<file path="config.mk">
export PLATFORM = ihp-sg13g2
export DESIGN_NAME = lsu_initiator
export DESIGN_NICKNAME = d
export VERILOG_FILES = /design/src/rtl/lsu_initiator.sv
export SDC_FILE = /design/constraint.sdc
export NUM_CORES = 1
export LEC_CHECK = 0
export BUFFER_PORTS_ARGS = -buffer_cell sg13g2_buf_4
export CORE_MARGIN = 30
export CORE_UTILIZATION = 30
export DETAILED_ROUTE_END_ITERATION = 12
export PLACE_DENSITY_LB_ADDON = 0.1
export SYNTH_ARGS = -nofsm -noshare
export SYNTH_HDL_FRONTEND = slang
export SYNTH_SLANG_ARGS = --single-unit
export TNS_END_PERCENT = 5
</file>
<file path="constraint.sdc">
create_clock -name clk -period 2.39 [get_ports clk]
set_clock_uncertainty 0.1 [all_clocks]
set_input_delay 0.239 -clock clk [delete_from_list [all_inputs] [get_ports clk]]
set_output_delay 0.239 -clock clk [all_outputs]
set_load 0.01 [all_outputs]
</file>
<file path="src/rtl/lsu_initiator.sv">
// lsu_initiator: single-request load/store unit driving a combinational-read data memory.
// Handles LOAD, STORE, FILL (repeated write) and COPY (read/write pairs), one op at a time.
`default_nettype none

module lsu_initiator (
  input  logic       clk,
  input  logic       reset,
  input  logic       req_valid,
  output logic       req_ready,
  input  logic [1:0] req_op,
  input  logic [7:0] req_addr,
  input  logic [7:0] req_wdata,
  input  logic [7:0] req_len,
  output logic       resp_valid,
  output logic [7:0] resp_data,
  output logic       busy,
  output logic       mem_we,
  output logic [7:0] mem_addr,
  output logic [7:0] mem_wdata,
  input  logic [7:0] mem_rdata
);

  localparam logic [1:0] OP_LOAD  = 2'b00;
  localparam logic [1:0] OP_STORE = 2'b01;
  localparam logic [1:0] OP_FILL  = 2'b10;
  localparam logic [1:0] OP_COPY  = 2'b11;

  typedef enum logic [2:0] {
    S_IDLE    = 3'd0,
    S_LOAD    = 3'd1,
    S_STORE   = 3'd2,
    S_FILL    = 3'd3,
    S_COPY_RD = 3'd4,
    S_COPY_WR = 3'd5,
    S_DONE    = 3'd6
  } state_t;

  state_t     state_q;
  logic       req_ready_q;
  logic       resp_valid_q;
  logic [7:0] resp_data_q;
  logic       busy_q;
  logic       mem_we_q;
  logic [7:0] mem_addr_q;
  logic [7:0] mem_wdata_q;
  logic [7:0] src_q;
  logic [7:0] dst_q;
  logic [7:0] cnt_q;

  // Outputs are registered alongside the state so each state's memory
  // controls are valid for the whole cycle the state is active.
  always_ff @(posedge clk or negedge reset) begin
    if (!reset) begin
      state_q      <= S_IDLE;
      req_ready_q  <= 1'b0;
      resp_valid_q <= 1'b0;
      resp_data_q  <= 8'd0;
      busy_q       <= 1'b0;
      mem_we_q     <= 1'b0;
      mem_addr_q   <= 8'd0;
      mem_wdata_q  <= 8'd0;
      src_q        <= 8'd0;
      dst_q        <= 8'd0;
      cnt_q        <= 8'd0;
    end else begin
      mem_we_q     <= 1'b0;
      resp_valid_q <= 1'b0;
      case (state_q)
        S_IDLE: begin
          req_ready_q <= 1'b1;
          if (req_valid && req_ready_q) begin
            req_ready_q <= 1'b0;
            busy_q      <= 1'b1;
            src_q       <= req_addr;
            dst_q       <= req_wdata;
            cnt_q       <= req_len;
            case (req_op)
              OP_LOAD: begin
                state_q    <= S_LOAD;
                mem_addr_q <= req_addr;
              end
              OP_STORE: begin
                state_q     <= S_STORE;
                mem_we_q    <= 1'b1;
                mem_addr_q  <= req_addr;
                mem_wdata_q <= req_wdata;
              end
              OP_FILL: begin
                if (req_len == 8'd0) begin
                  state_q      <= S_DONE;
                  resp_valid_q <= 1'b1;
                end else begin
                  state_q     <= S_FILL;
                  mem_we_q    <= 1'b1;
                  mem_addr_q  <= req_addr;
                  mem_wdata_q <= req_wdata;
                end
              end
              default: begin
                if (req_len == 8'd0) begin
                  state_q      <= S_DONE;
                  resp_valid_q <= 1'b1;
                end else begin
                  state_q    <= S_COPY_RD;
                  mem_addr_q <= req_addr;
                end
              end
            endcase
          end
        end
        S_LOAD: begin
          resp_data_q  <= mem_rdata;
          state_q      <= S_DONE;
          resp_valid_q <= 1'b1;
        end
        S_STORE: begin
          state_q      <= S_DONE;
          resp_valid_q <= 1'b1;
        end
        S_FILL: begin
          if (cnt_q == 8'd1) begin
            state_q      <= S_DONE;
            resp_valid_q <= 1'b1;
          end else begin
            mem_we_q   <= 1'b1;
            mem_addr_q <= mem_addr_q + 8'd1;
            cnt_q      <= cnt_q - 8'd1;
          end
        end
        S_COPY_RD: begin
          // mem_wdata_q doubles as the copy buffer for the following write
          state_q     <= S_COPY_WR;
          mem_we_q    <= 1'b1;
          mem_addr_q  <= dst_q;
          mem_wdata_q <= mem_rdata;
          src_q       <= src_q + 8'd1;
        end
        S_COPY_WR: begin
          dst_q <= dst_q + 8'd1;
          if (cnt_q == 8'd1) begin
            state_q      <= S_DONE;
            resp_valid_q <= 1'b1;
          end else begin
            cnt_q      <= cnt_q - 8'd1;
            state_q    <= S_COPY_RD;
            mem_addr_q <= src_q;
          end
        end
        S_DONE: begin
          state_q     <= S_IDLE;
          busy_q      <= 1'b0;
          req_ready_q <= 1'b1;
        end
        default: begin
          state_q     <= S_IDLE;
          busy_q      <= 1'b0;
          req_ready_q <= 1'b0;
        end
      endcase
    end
  end

  assign req_ready  = req_ready_q;
  assign resp_valid = resp_valid_q;
  assign resp_data  = resp_data_q;
  assign busy       = busy_q;
  assign mem_we     = mem_we_q;
  assign mem_addr   = mem_addr_q;
  assign mem_wdata  = mem_wdata_q;

endmodule

`default_nettype wire

</file>
Yosys cells after proc, flatten, opt, wreduce, memory -nomap -nowiden:

Cells that the tools add are included.

* $add $sub $neg: 4
* bitwise logic cells: 1
* equal/unequal tests: 17
* reduce and logical (&&, ||, !) cells: 19
* mux-type cells: 38

Operators by type and width (count)
* two-way mux 8 bit: 11
* case mux 8 bit (2 select lines): 5
* case mux 8 bit (4 select lines): 1
* adder 8 x 1 -> 8 bit (second input constant): 3
* case mux 3 bit (5 select lines): 1
* != test 2 bit (second input constant): 5
* == test 3 bit (second input constant): 3
* two-way mux 1 bit: 9
* two-way mux 3 bit: 3
* != test 3 bit (second input constant): 3
* case mux 1 bit (3 select lines): 3
* case mux 3 bit (3 select lines): 1
* == test 8 x 1 -> 1 bit (second input constant): 1
* logical NOT 8 bit: 1
* AND reduction 2 bit: 4
* subtractor 8 x 1 -> 8 bit (second input constant): 1
* == test 3 x 2 -> 1 bit (second input constant): 2
* nonzero test 2 bit: 3
* OR reduction 2 bit: 3
* AND reduction 5 bit: 1
* OR reduction 5 bit: 1
* two-way mux 2 bit: 2
* case mux 1 bit (2 select lines): 2
* AND reduction 4 bit: 1
* other kinds (9): 9

* input bits: 37
* logic and storage cells: 90
* output and inout port bits: 28
* register bits after elaboration: 55

Longest topological paths before layout:

Gate-level depths: netlist of run 1.

* depth in word-level cells: 5
* gate-level depth with buffers: 8
* mapped depth without buffers: 5

Worst setup path before layout of run 1:

Ideal clock, no wire load.

* kind: input -> register
* from: input req_len[6]
* to: register mem_wdata_q[0], in the netlist mem_wdata[0]
* arrival: 0.993 ns
* setup time: 0.122 ns
* required time: 2.168 ns
* path buffers: 1
* path slack: 1.175 ns
* stages on the path: 6
* path through: nor4_2 > a21oi_1 > mux2_1 > a21oi_1 > buf_4 > mux2_1

* longest elaborated chain between the ends: 3

Ends and longest elaborated chain
* start: declaration: RTL line 13 `input logic [7:0] req_len,`
* logical NOT 8 bit: RTL line 89 `if (req_len == 8'd0) begin`
* != test 3 bit (no source line)
* AND reduction 4 bit (no source line)
* end signal: assignment: RTL line 86 `mem_wdata_q <= req_wdata;`
* end signal: assignment: RTL line 96 `mem_wdata_q <= req_wdata;`
* end signal: assignment: RTL line 135 `mem_wdata_q <= mem_rdata;`
* end: declaration: RTL line 45 `logic [7:0] mem_wdata_q;`

Every way passes these cells.
A chain may end at the register's enable or synchronous reset.

Worst setup path after layout of run 1:

* from: register state_q[2]
* to: register src_q[6]

* longest elaborated chain between the ends: 3
* elaborated cells on any way between the ends: 6
* those cells by class: eq/ne: 2; mux: 1; reduce/logical: 3

Ends and longest elaborated chain
* start: declaration: RTL line 38 `state_t state_q;`
* start signal: assignment: RTL line 54 `state_q <= S_IDLE;`
* start signal: assignment: RTL line 79 `state_q <= S_LOAD;`
* start signal: assignment: RTL line 83 `state_q <= S_STORE;`
* == test 3 bit / logical NOT 3 bit (equally long branches): RTL line 68 `case (state_q)`
* nonzero test 2 bit (no source line) / != test 2 bit (equally long branches)
* AND reduction 2 bit (no source line)
* end signal: assignment: RTL line 74 `src_q <= req_addr;`
* end signal: assignment: RTL line 136 `src_q <= src_q + 8'd1;`
* end: declaration: RTL line 46 `logic [7:0] src_q;`

Parallel ways exist; a longest one is shown, timed or not.

==> results.py, run 1 <==
metrics = {
    "run_status": {
        "status": "complete, no violations",
    },
    "worst_setup_path": {
        "reg2reg_depth": 8,
        "worstPathArrival_ns": 1.68,
        "cp_max_fo": 8,
        "startpoint_type": "flip-flop",
        "crit_family": "buffers and inverters",
        "crit_top_cell": "buf_1",
        "cp_data_required_time_ns": 2.34,
        "cp_cell_sequence": "buf_1, buf_1, and2_1, buf_1, buf_1, nor2_1, o21ai_1, nor2b_1",
        "critPathBufInv": 4,
        "critPathMaxStageDelay_ns": 0.25,
        "r2r-start": "state_q[2]",
        "path_class": "flip-flop to flip-flop",
        "r2r_slack_ns": 0.66,
        "cp_slowest_cell": "dfrbpq_1",
        "reg2reg_to": "src_q[6]",
        "endpoint_kind": "flip-flop",
    },
    "power": {
        "leakage_nw": 880,
        "power_density_mw_per_mm2": 598,
        "ir_drop_mv": 6.00,
    },
    "route": {
        "wl_metal4_um": 363,
        "vias": 3253,
        "vias_per_cell": 6.61,
        "ant_nets": 0,
        "route.detailed.drc": 0,
        "drtPass1Iterations": 4,
        "metal2Wirelength_um": 7660,
        "initialDrtViolationCount": 142,
        "wl_metal3_um": 7720,
        "drt-total-wl_um": 15700,
        "wl_per_cell_um": 32.0,
    },
    "floorplanning": {
        "std_cell_rows": 38,
        "die_x_um": 206,
        "tap_cells": 0,
        "start_util_pct": 30.7,
        "floorplan.die_area_mm2": 0.0425,
        "num_io_pins": 65,
        "die_y_um": 206,
        "core_area_mm2": 0.0209,
    },
    "clock_network": {
        "cts_sinks": 55,
        "postCtsResizedCells": 0,
        "cts_buffers": 9,
        "clock_latency_ns": 0.18,
        "cts_hold_buf": 0,
        "clkTransAtPathRegs_ns": 0.03,
        "postCtsSetupBuffers": 0,
        "tritoncts": "built",
        "htreeDepth": 3,
        "cts_root_buf": "buf_8",
        "clk_path_buf_depth": 2,
    },
    "placed_design": {
        "dp_hpwl_um": 12700,
        "preCtsSetupSlack_ns": 0.704,
        "globalplace.congestion": 0.501,
        "post_dp_cell_area_mm2": 0.00717,
        "io_buffers": 64,
    },
    "hold_path": {
        "hp-start": "req_op[1]",
        "hold_depth": 3,
        "hold_path.class": "primary input to flip-flop",
        "hold_end": "state_q[2]",
    },
    "sta": {
        "fin_ws_ns": 0.662,
        "setup_violations": 0,
        "finalSetupTns_ns": 0,
        "finalHoldViolCount": 0,
        "max_freq_mhz": 579,
        "max_slew_margin_pct": 85.3,
        "rsz0062_at_grt": "no",
        "tightest_slew_ns": 0.368,
        "fin_crit_ns": 1.73,
        "slew_viol_final": 0,
        "fin_crit_sh_pct": 72.3,
        "drv_fanout": 0,
    },
    "yosys": {
        "synth_warnings": 1,
        "synth_cell_types": 34,
        "post-synth-top-area-cell": "dfrbpq_1",
        "netlist_top_cells_area": "dfrbpq_1, mux2_1, o21ai_1, a21oi_1, nand2_1",
        "synth-seq-cells": 55,
        "avgSynthCellArea_um2": 15.3,
        "mappedNetlistNets": 456,
        "seq_area_frac_synth_pct": 42.1,
        "synth_top_area_share_pct": 42.1,
        "synth_cells": 419,
        "netlist_area_mm2": 0.00640,
    },
    "global_route": {
        "overflow": 0,
        "antenna_found_initial": 0,
        "grt_usage_pct": 5.10,
        "grt_pass1_wl_um": 24500,
        "grt_pass1_vias": 3460,
        "grt_max_degree": 9,
    },
    "finish": {
        "final_cell_area_mm2": 0.00738,
        "syn_to_final_growth_pct": 15.3,
        "insertedDiodeCount": 0,
        "final_layout_size_suffix_gt1_share_pct": 17.7,
        "final_nets": 530,
    },
    "flow_run": {
        "drv_cap": 0,
    },
}
-- report_power, final --
group	total, W	internal [W]	switching, W
Combinational	0.00180	0.000852	0.000950
Sequential	0.00211	0.00185	0.000256
Clock	0.000511	0.000279	0.000231
Total	0.00442	0.00298	0.00144
-- metal layers --
layer / vias to the layer above / part of all wire, % / track usage [%]
Metal5: - / 0 / 0
Metal4: 0 / 2.3 / 0
Metal3: 56 / 49 / 9.05
Metal2: 1528 / 49 / 11.6
Metal1: 1669 / - / -
-- cell usage in the layout, fill, tap and decap left out, drive strengths merged --
master / instances
a21o: 11
nand2b: 5
dfrbpq: 55
and3: 3
nor4: 6
nor2: 31
nor3: 11
o21ai: 47
nand3: 17
inv: 28
a22oi: 14
and4: 4
a21oi: 43
nor2b: 7
a221oi: 9
or4: 1
buf: 105
or2: 9
mux2: 29
nand2: 36
xor2: 1
and2: 10
nand4: 10
-- synth_stat cells --
cell / instances
dfrbpq_1: 55
nand4_1: 10
mux2_1: 29
nand3_1: 17
a21o_1: 11
buf_2: 12
nand2b_1: 5
nand2_2: 3
and2_1: 10
nor3_1: 10
xor2_1: 1
buf_4: 7
nor3_2: 1
nand2_1: 33
a22oi_1: 14
buf_8: 3
nor2_2: 1
a221oi_1: 9
or4_1: 1
or2_1: 9
buf_16: 1
nor2b_2: 3
inv_2: 1
and4_1: 4
a21oi_1: 43
nor4_2: 4
inv_1: 26
and3_2: 1
and3_1: 2
nor2b_1: 4
nor2_1: 30
buf_1: 10
nor4_1: 2
o21ai_1: 47
-- how the worst max path moves through the flow --
stage | endpoint | from | cells past startpoint | slack [ns]
global placement | src_q[4] | state_q[2] | 8 | 0.73
CTS | src_q[6] | state_q[2] | 8 | 0.68
finish | src_q[6] | state_q[2] | 8 | 0.66
global route | src_q[6] | state_q[2] | 8 | 0.52
detailed placement | src_q[4] | state_q[2] | 8 | 0.70
floorplan | mem_wdata[0] | req_len[6] | 6 | 1.17
-- cell type report --
type	instances	area (µm²)
clock inverter	1	5.44
sequential	55	2690
fill	1395	13500
clock buffer	9	212
inverter	27	149
timing repair buffer	96	1160
multi-input combinational	304	3160
-- worst register-to-register path, stage delays in order (launching register included) --
cell and delay, ns:
dfrbpq_1 0.25, buf_1 0.16, buf_1 0.17, and2_1 0.22
buf_1 0.21, buf_1 0.21, nor2_1 0.07, o21ai_1 0.09
nor2b_1 0.12
-- state kept, by name, summed over array words and instances, names as in the netlist --
| register | cells |
|---|---|
| mem_we | 1 |
| src_q | 8 |
| dst_q | 8 |
| resp_data | 8 |
| req_ready | 1 |
| mem_addr | 8 |
| cnt_q | 8 |
| resp_valid | 1 |
| busy | 1 |
| state_q | 3 |
| mem_wdata | 8 |
-- cells by family after synthesis --
kind of cell / share of synthesized area, %
AND/OR/NAND/NOR: 21.6
AO/OA/AOI/OAI: 19.3
buffers and inverters: 8.56
flip-flops: 42.1
multiplexers: 8.22
XOR/XNOR: 0.227
-- through the flow --
stage / hold slack [ns] / total power, W / instances / utilization (%)
after detailed placement: 0.191 / 0.00394 / 482 / 34.3
after global routing: 0.131 / 0.00473 / 492 / 35.3
after floorplan: 0.174 / 0.00333 / 419 / -
final: 0.151 / 0.00442 / 492 / 35.3
after global placement: 0.192 / 0.00393 / 482 / 34.3
after CTS: 0.139 / 0.00447 / 492 / 35.3
Power figures use the tool's default switching activity.
==> run 2: changes to the inputs <==
- clock period: 2.39 -> 1.7 ns (I/O delays scaled with it)
==> results.py, run 2 (synthesis gave the netlist of run 1 again) <==
metrics = {
    "run_status": {
        "status": "complete, no violations",
    },
    "sta": {
        "rsz0062_at_grt": "no",
        "fin_crit_ns": 1.53,
        "slew_viol_final": 0,
        "hold_ws_ns": 0.0843,
        "setup_violations": 0,
        "finalSetupTns_ns": 0,
        "max_freq_mhz": 656,
        "max_slew_margin_pct": 86.2,
        "drv_fanout": 0,
        "fin_ws_ns": 0.175,
        "finalHoldViolCount": 0,
        "fin_crit_sh_pct": 89.7,
        "tightest_slew_ns": 0.347,
    },
    "placed_design": {
        "io_buffers": 64,
        "dp_hpwl_um": 12700,
        "globalplace.congestion": 0.499,
        "place_inst": 487,
        "preCtsSetupSlack_ns": 0.189,
    },
    "finish": {
        "final_layout_size_suffix_gt1_share_pct": 18.5,
        "final_nets": 535,
        "insertedDiodeCount": 0,
        "syn_to_final_growth_pct": 16.1,
        "final_common_cell": "buf_4",
        "layout_common_cells": "buf_4, dfrbpq_1, o21ai_1, a21oi_1, nand2_1",
        "final_cells": 497,
    },
    "worst_setup_path": {
        "cp_data_required_time_ns": 1.63,
        "endpoint_kind": "flip-flop",
        "cp_max_fo": 8,
        "startpoint": "state_q[1]",
        "critPathBufInv": 2,
        "startpoint_type": "flip-flop",
        "cp_slowest_cell": "dfrbpq_1",
        "cp_cell_sequence": "buf_1, inv_2, nand2_2, nand3_1, or2_1, a221oi_1",
        "worstPathArrival_ns": 1.45,
        "critPathMaxStageDelay_ns": 0.26,
        "crit_family": "simple AND/OR/NAND/NOR gates",
        "path_class": "flip-flop to flip-flop",
        "r2r-start": "state_q[1]",
    },
    "power": {
        "power_density_mw_per_mm2": 838,
        "ir_drop_mv": 8.98,
        "leakage_nw": 878,
    },
    "route": {
        "initialDrtViolationCount": 139,
        "vias_per_cell": 6.49,
        "vias": 3226,
        "ant_nets": 0,
        "drt-total-wl_um": 15700,
        "wl_per_cell_um": 31.7,
        "route.detailed.drc": 0,
        "drtPass1Iterations": 4,
    },
    "clock_network": {
        "cts_hold_buf": 0,
        "htreeDepth": 3,
        "cts_buffers": 9,
        "cts_sinks": 55,
        "cts_root_buf": "buf_8",
        "postCtsResizedCells": 0,
        "clkTransAtPathRegs_ns": 0.03,
        "postCtsSetupBuffers": 0,
        "clk_path_buf_depth": 2,
        "clock_latency_ns": 0.18,
        "tritoncts": "built",
    },
    "floorplanning": {
        "core_area_mm2": 0.0209,
        "start_util_pct": 30.7,
        "die_x_um": 206,
        "die_y_um": 206,
        "tap_cells": 0,
        "num_io_pins": 65,
        "std_cell_rows": 38,
        "floorplan.die_area_mm2": 0.0425,
    },
    "global_route": {
        "grt_max_degree": 9,
        "grt_usage_pct": 5.00,
        "grt_pass1_vias": 3382,
        "grt_pass1_wl_um": 23900,
        "antenna_found_initial": 0,
        "overflow": 0,
    },
    "hold_path": {
        "hold_path.class": "primary input to flip-flop",
        "hp-start": "req_wdata[5]",
    },
    "flow_run": {
        "drv_cap": 0,
    },
}
==> run 2: per-stage QoR <==
step	utilization, %	total power, W	cell area (µm²)
after detailed placement	34.5	0.00556	7220
final	35.6	0.00623	7440
after global placement	34.5	0.00554	7220
after global routing	35.6	0.00664	7440
after CTS	35.6	0.00630	7440
after floorplan	-	0.00468	6400
==> run 2: worst register-to-register path, stage by stage (launching register included) <==
cell and delay [ns]:
dfrbpq_1 0.26, buf_1 0.22, inv_2 0.13, nand2_2 0.05
nand3_1 0.23, or2_1 0.20, a221oi_1 0.18
==> run 2: worst paths after layout <==
check	to	slack, ns	cells past startpoint
max	mem_addr[6]	0.17	6
min	dst_q[5]	0.08	3
max reg2reg	mem_addr[6]	0.17	6
min reg2reg	busy	0.20	2
max in group asynchronous	mem_wdata[5]	0.89	3
min in group asynchronous	cnt_q[7]	0.11	1
==> run 2: per-layer routing <==
layer / routed length [µm] / global-route usage, % / share of wire [%] / up-vias
Metal5: 0 / 0 / 0 / -
Metal4: 273 / 0 / 1.7 / 0
Metal3: 7470 / 8.43 / 47 / 45
Metal2: 7990 / 11.9 / 51 / 1498
Metal1: - / - / - / 1683
==> run 2: area by class of cell <==
type                    instances  area (µm²)
repair buffers                101        1210
flip-flops and latches         55        2690
clock buffers                   9         212
fillers                      1379       13500
inverters                      27         149
clock inverters                 1        5.44
multi-input cells             304        3160
==> run 2: where the power goes <==
part,total (W),internal (W),switching [W]
logic,0.00254,0.00122,0.00132
clock network,0.000722,0.000392,0.000329
registers,0.00297,0.00260,0.000366
==> run 3: changes to the inputs <==
- CORE_UTILIZATION: 30 -> 35
- SKIP_CTS_REPAIR_TIMING: unset -> 1
- SKIP_LAST_GASP: unset -> 1
==> results.py, run 3 (synthesis gave the netlist of run 1 again) <==
metrics = {
    "sta": {
        "hold_ws_ns": 0.0203,
        "fin_crit_ns": 1.43,
        "tightest_slew_ns": 0.369,
        "drv_fanout": 0,
        "fin_crit_sh_pct": 84.3,
        "fin_ws_ns": 0.268,
        "finalSetupTns_ns": 0,
        "finalHoldViolCount": 0,
        "max_freq_mhz": 698,
        "max_slew_margin_pct": 85.3,
        "setup_violations": 0,
        "rsz0062_at_grt": "no",
        "slew_viol_final": 0,
    },
    "route": {
        "wl_per_cell_um": 29.4,
        "drtPass1Iterations": 4,
        "ant_nets": 0,
        "drt-total-wl_um": 14900,
        "vias": 3167,
        "initialDrtViolationCount": 74,
        "route.detailed.drc": 0,
        "vias_per_cell": 6.23,
    },
    "worst_setup_path": {
        "r2r_slack_ns": 0.27,
        "cp_cell_sequence": "buf_1, nor2b_2, nand2_1, nor2_1, a21oi_1, nand2b_1",
        "r2r-start": "state_q[2]",
        "critPathMaxStageDelay_ns": 0.28,
        "endpoint_kind": "flip-flop",
        "worstPathArrival_ns": 1.46,
        "reg2reg_depth": 6,
        "startpoint_type": "flip-flop",
        "path_class": "flip-flop to flip-flop",
        "cp_max_fo": 8,
        "cp_data_required_time_ns": 1.73,
        "reg2reg_to": "dst_q[7]",
        "cp_slowest_cell": "dfrbpq_1",
    },
    "power": {
        "p_total_w": 0.00599,
        "ir_drop_mv": 6.29,
        "leakage_nw": 684,
        "power_density_mw_per_mm2": 797,
    },
    "hold_path": {
        "hp-start": "req_op[1]",
        "hold_path.class": "primary input to flip-flop",
        "hold_end": "state_q[2]",
        "hold_depth": 3,
    },
    "placed_design": {
        "place_inst": 489,
        "dp_hpwl_um": 12100,
        "preCtsSetupSlack_ns": 0.283,
        "io_buffers": 64,
        "globalplace.congestion": 0.510,
    },
    "clock_network": {
        "clkTransAtPathRegs_ns": 0.05,
        "tritoncts": "built",
        "cts_sinks": 55,
        "cts_root_buf": "buf_4",
        "clock_latency_ns": 0.24,
        "clk_path_buf_depth": 2,
        "htreeDepth": 3,
        "cts_buffers": 9,
    },
    "finish": {
        "final_nets": 546,
        "insertedDiodeCount": 0,
        "final_layout_size_suffix_gt1_share_pct": 17.9,
        "final_common_cell": "buf_4",
        "layout_common_cells": "buf_4, dfrbpq_1, o21ai_1, a21oi_1, buf_1",
        "syn_to_final_growth_pct": 17.3,
        "final_cells": 508,
    },
    "global_route": {
        "overflow": 0,
        "grt_usage_pct": 5.22,
        "antenna_found_initial": 0,
        "grt_pass1_vias": 3368,
        "grt_pass1_wl_um": 22900,
        "grt_max_degree": 9,
    },
    "floorplanning": {
        "floorplan.die_area_mm2": 0.0381,
        "die_y_um": 195,
        "start_util_pct": 35.9,
        "die_x_um": 195,
        "tap_cells": 0,
        "std_cell_rows": 35,
        "core_area_mm2": 0.0178,
        "num_io_pins": 65,
    },
    "flow_run": {
        "drv_cap": 0,
    },
    "run_status": {
        "status": "complete, no violations",
    },
}
==> run 3: cell types whose count changed in the layout (fill, tap and decap cells not counted), sizes merged <==
cell         delta
dlygate4sd3     +9
buf             +2
==> run 3: how the worst max path moves through the flow <==
stage	from	slack, ns	end
finish	state_q[2]	0.27	dst_q[7]
global route	state_q[2]	0.13	dst_q[1]
CTS	state_q[2]	0.28	dst_q[7]
detailed placement	req_len[6]	0.28	mem_wdata[1]
global placement	req_len[6]	0.29	mem_wdata[3]
floorplan	state_q[0]	0.49	mem_addr[1]
==> run 3: final cells by class <==
class | count | area [µm²]
Multi-Input combinational cell | 304 | 3160
Clock buffer | 9 | 131
Sequential cell | 55 | 2690
Clock inverter | 1 | 5.44
Inverter | 27 | 149
Timing Repair Buffer | 112 | 1370
Fill cell | 1132 | 10300
==> run 3: critical path: cells and delay by family (launching register included) <==
kind | cells | cell delay [ns]
buffers and inverters | 1 | 0.20
AO/OA/AOI/OAI | 1 | 0.09
AND/OR/NAND/NOR | 4 | 0.65
flip-flops | 1 | 0.28
==> run 3: power by group <==
part,total (W),internal (W),switching (W)
Clock,0.000491,0.000198,0.000292
Combinational,0.00253,0.00124,0.00129
Sequential,0.00297,0.00259,0.000374
==> run 3: metrics by stage <==
stage / area (µm²) / util [%]
2_1_floorplan: 6400 / -
3_3_place_gp: 7230 / 40.5
3_5_place_dp: 7230 / 40.5
4_1_cts: 7370 / 41.3
5_1_grt: 7510 / 42.1
6_report: 7510 / 42.1
==> run 3: metal layers <==
layer	GRT usage (%)	routed length [µm]	part of all wire [%]	vias to the layer above
Metal3	8.36	6720	45	29
Metal4	0	107	0.72	0
Metal2	13.0	8100	54	1430
Metal1	-	-	-	1708
Metal5	0	0	0	-
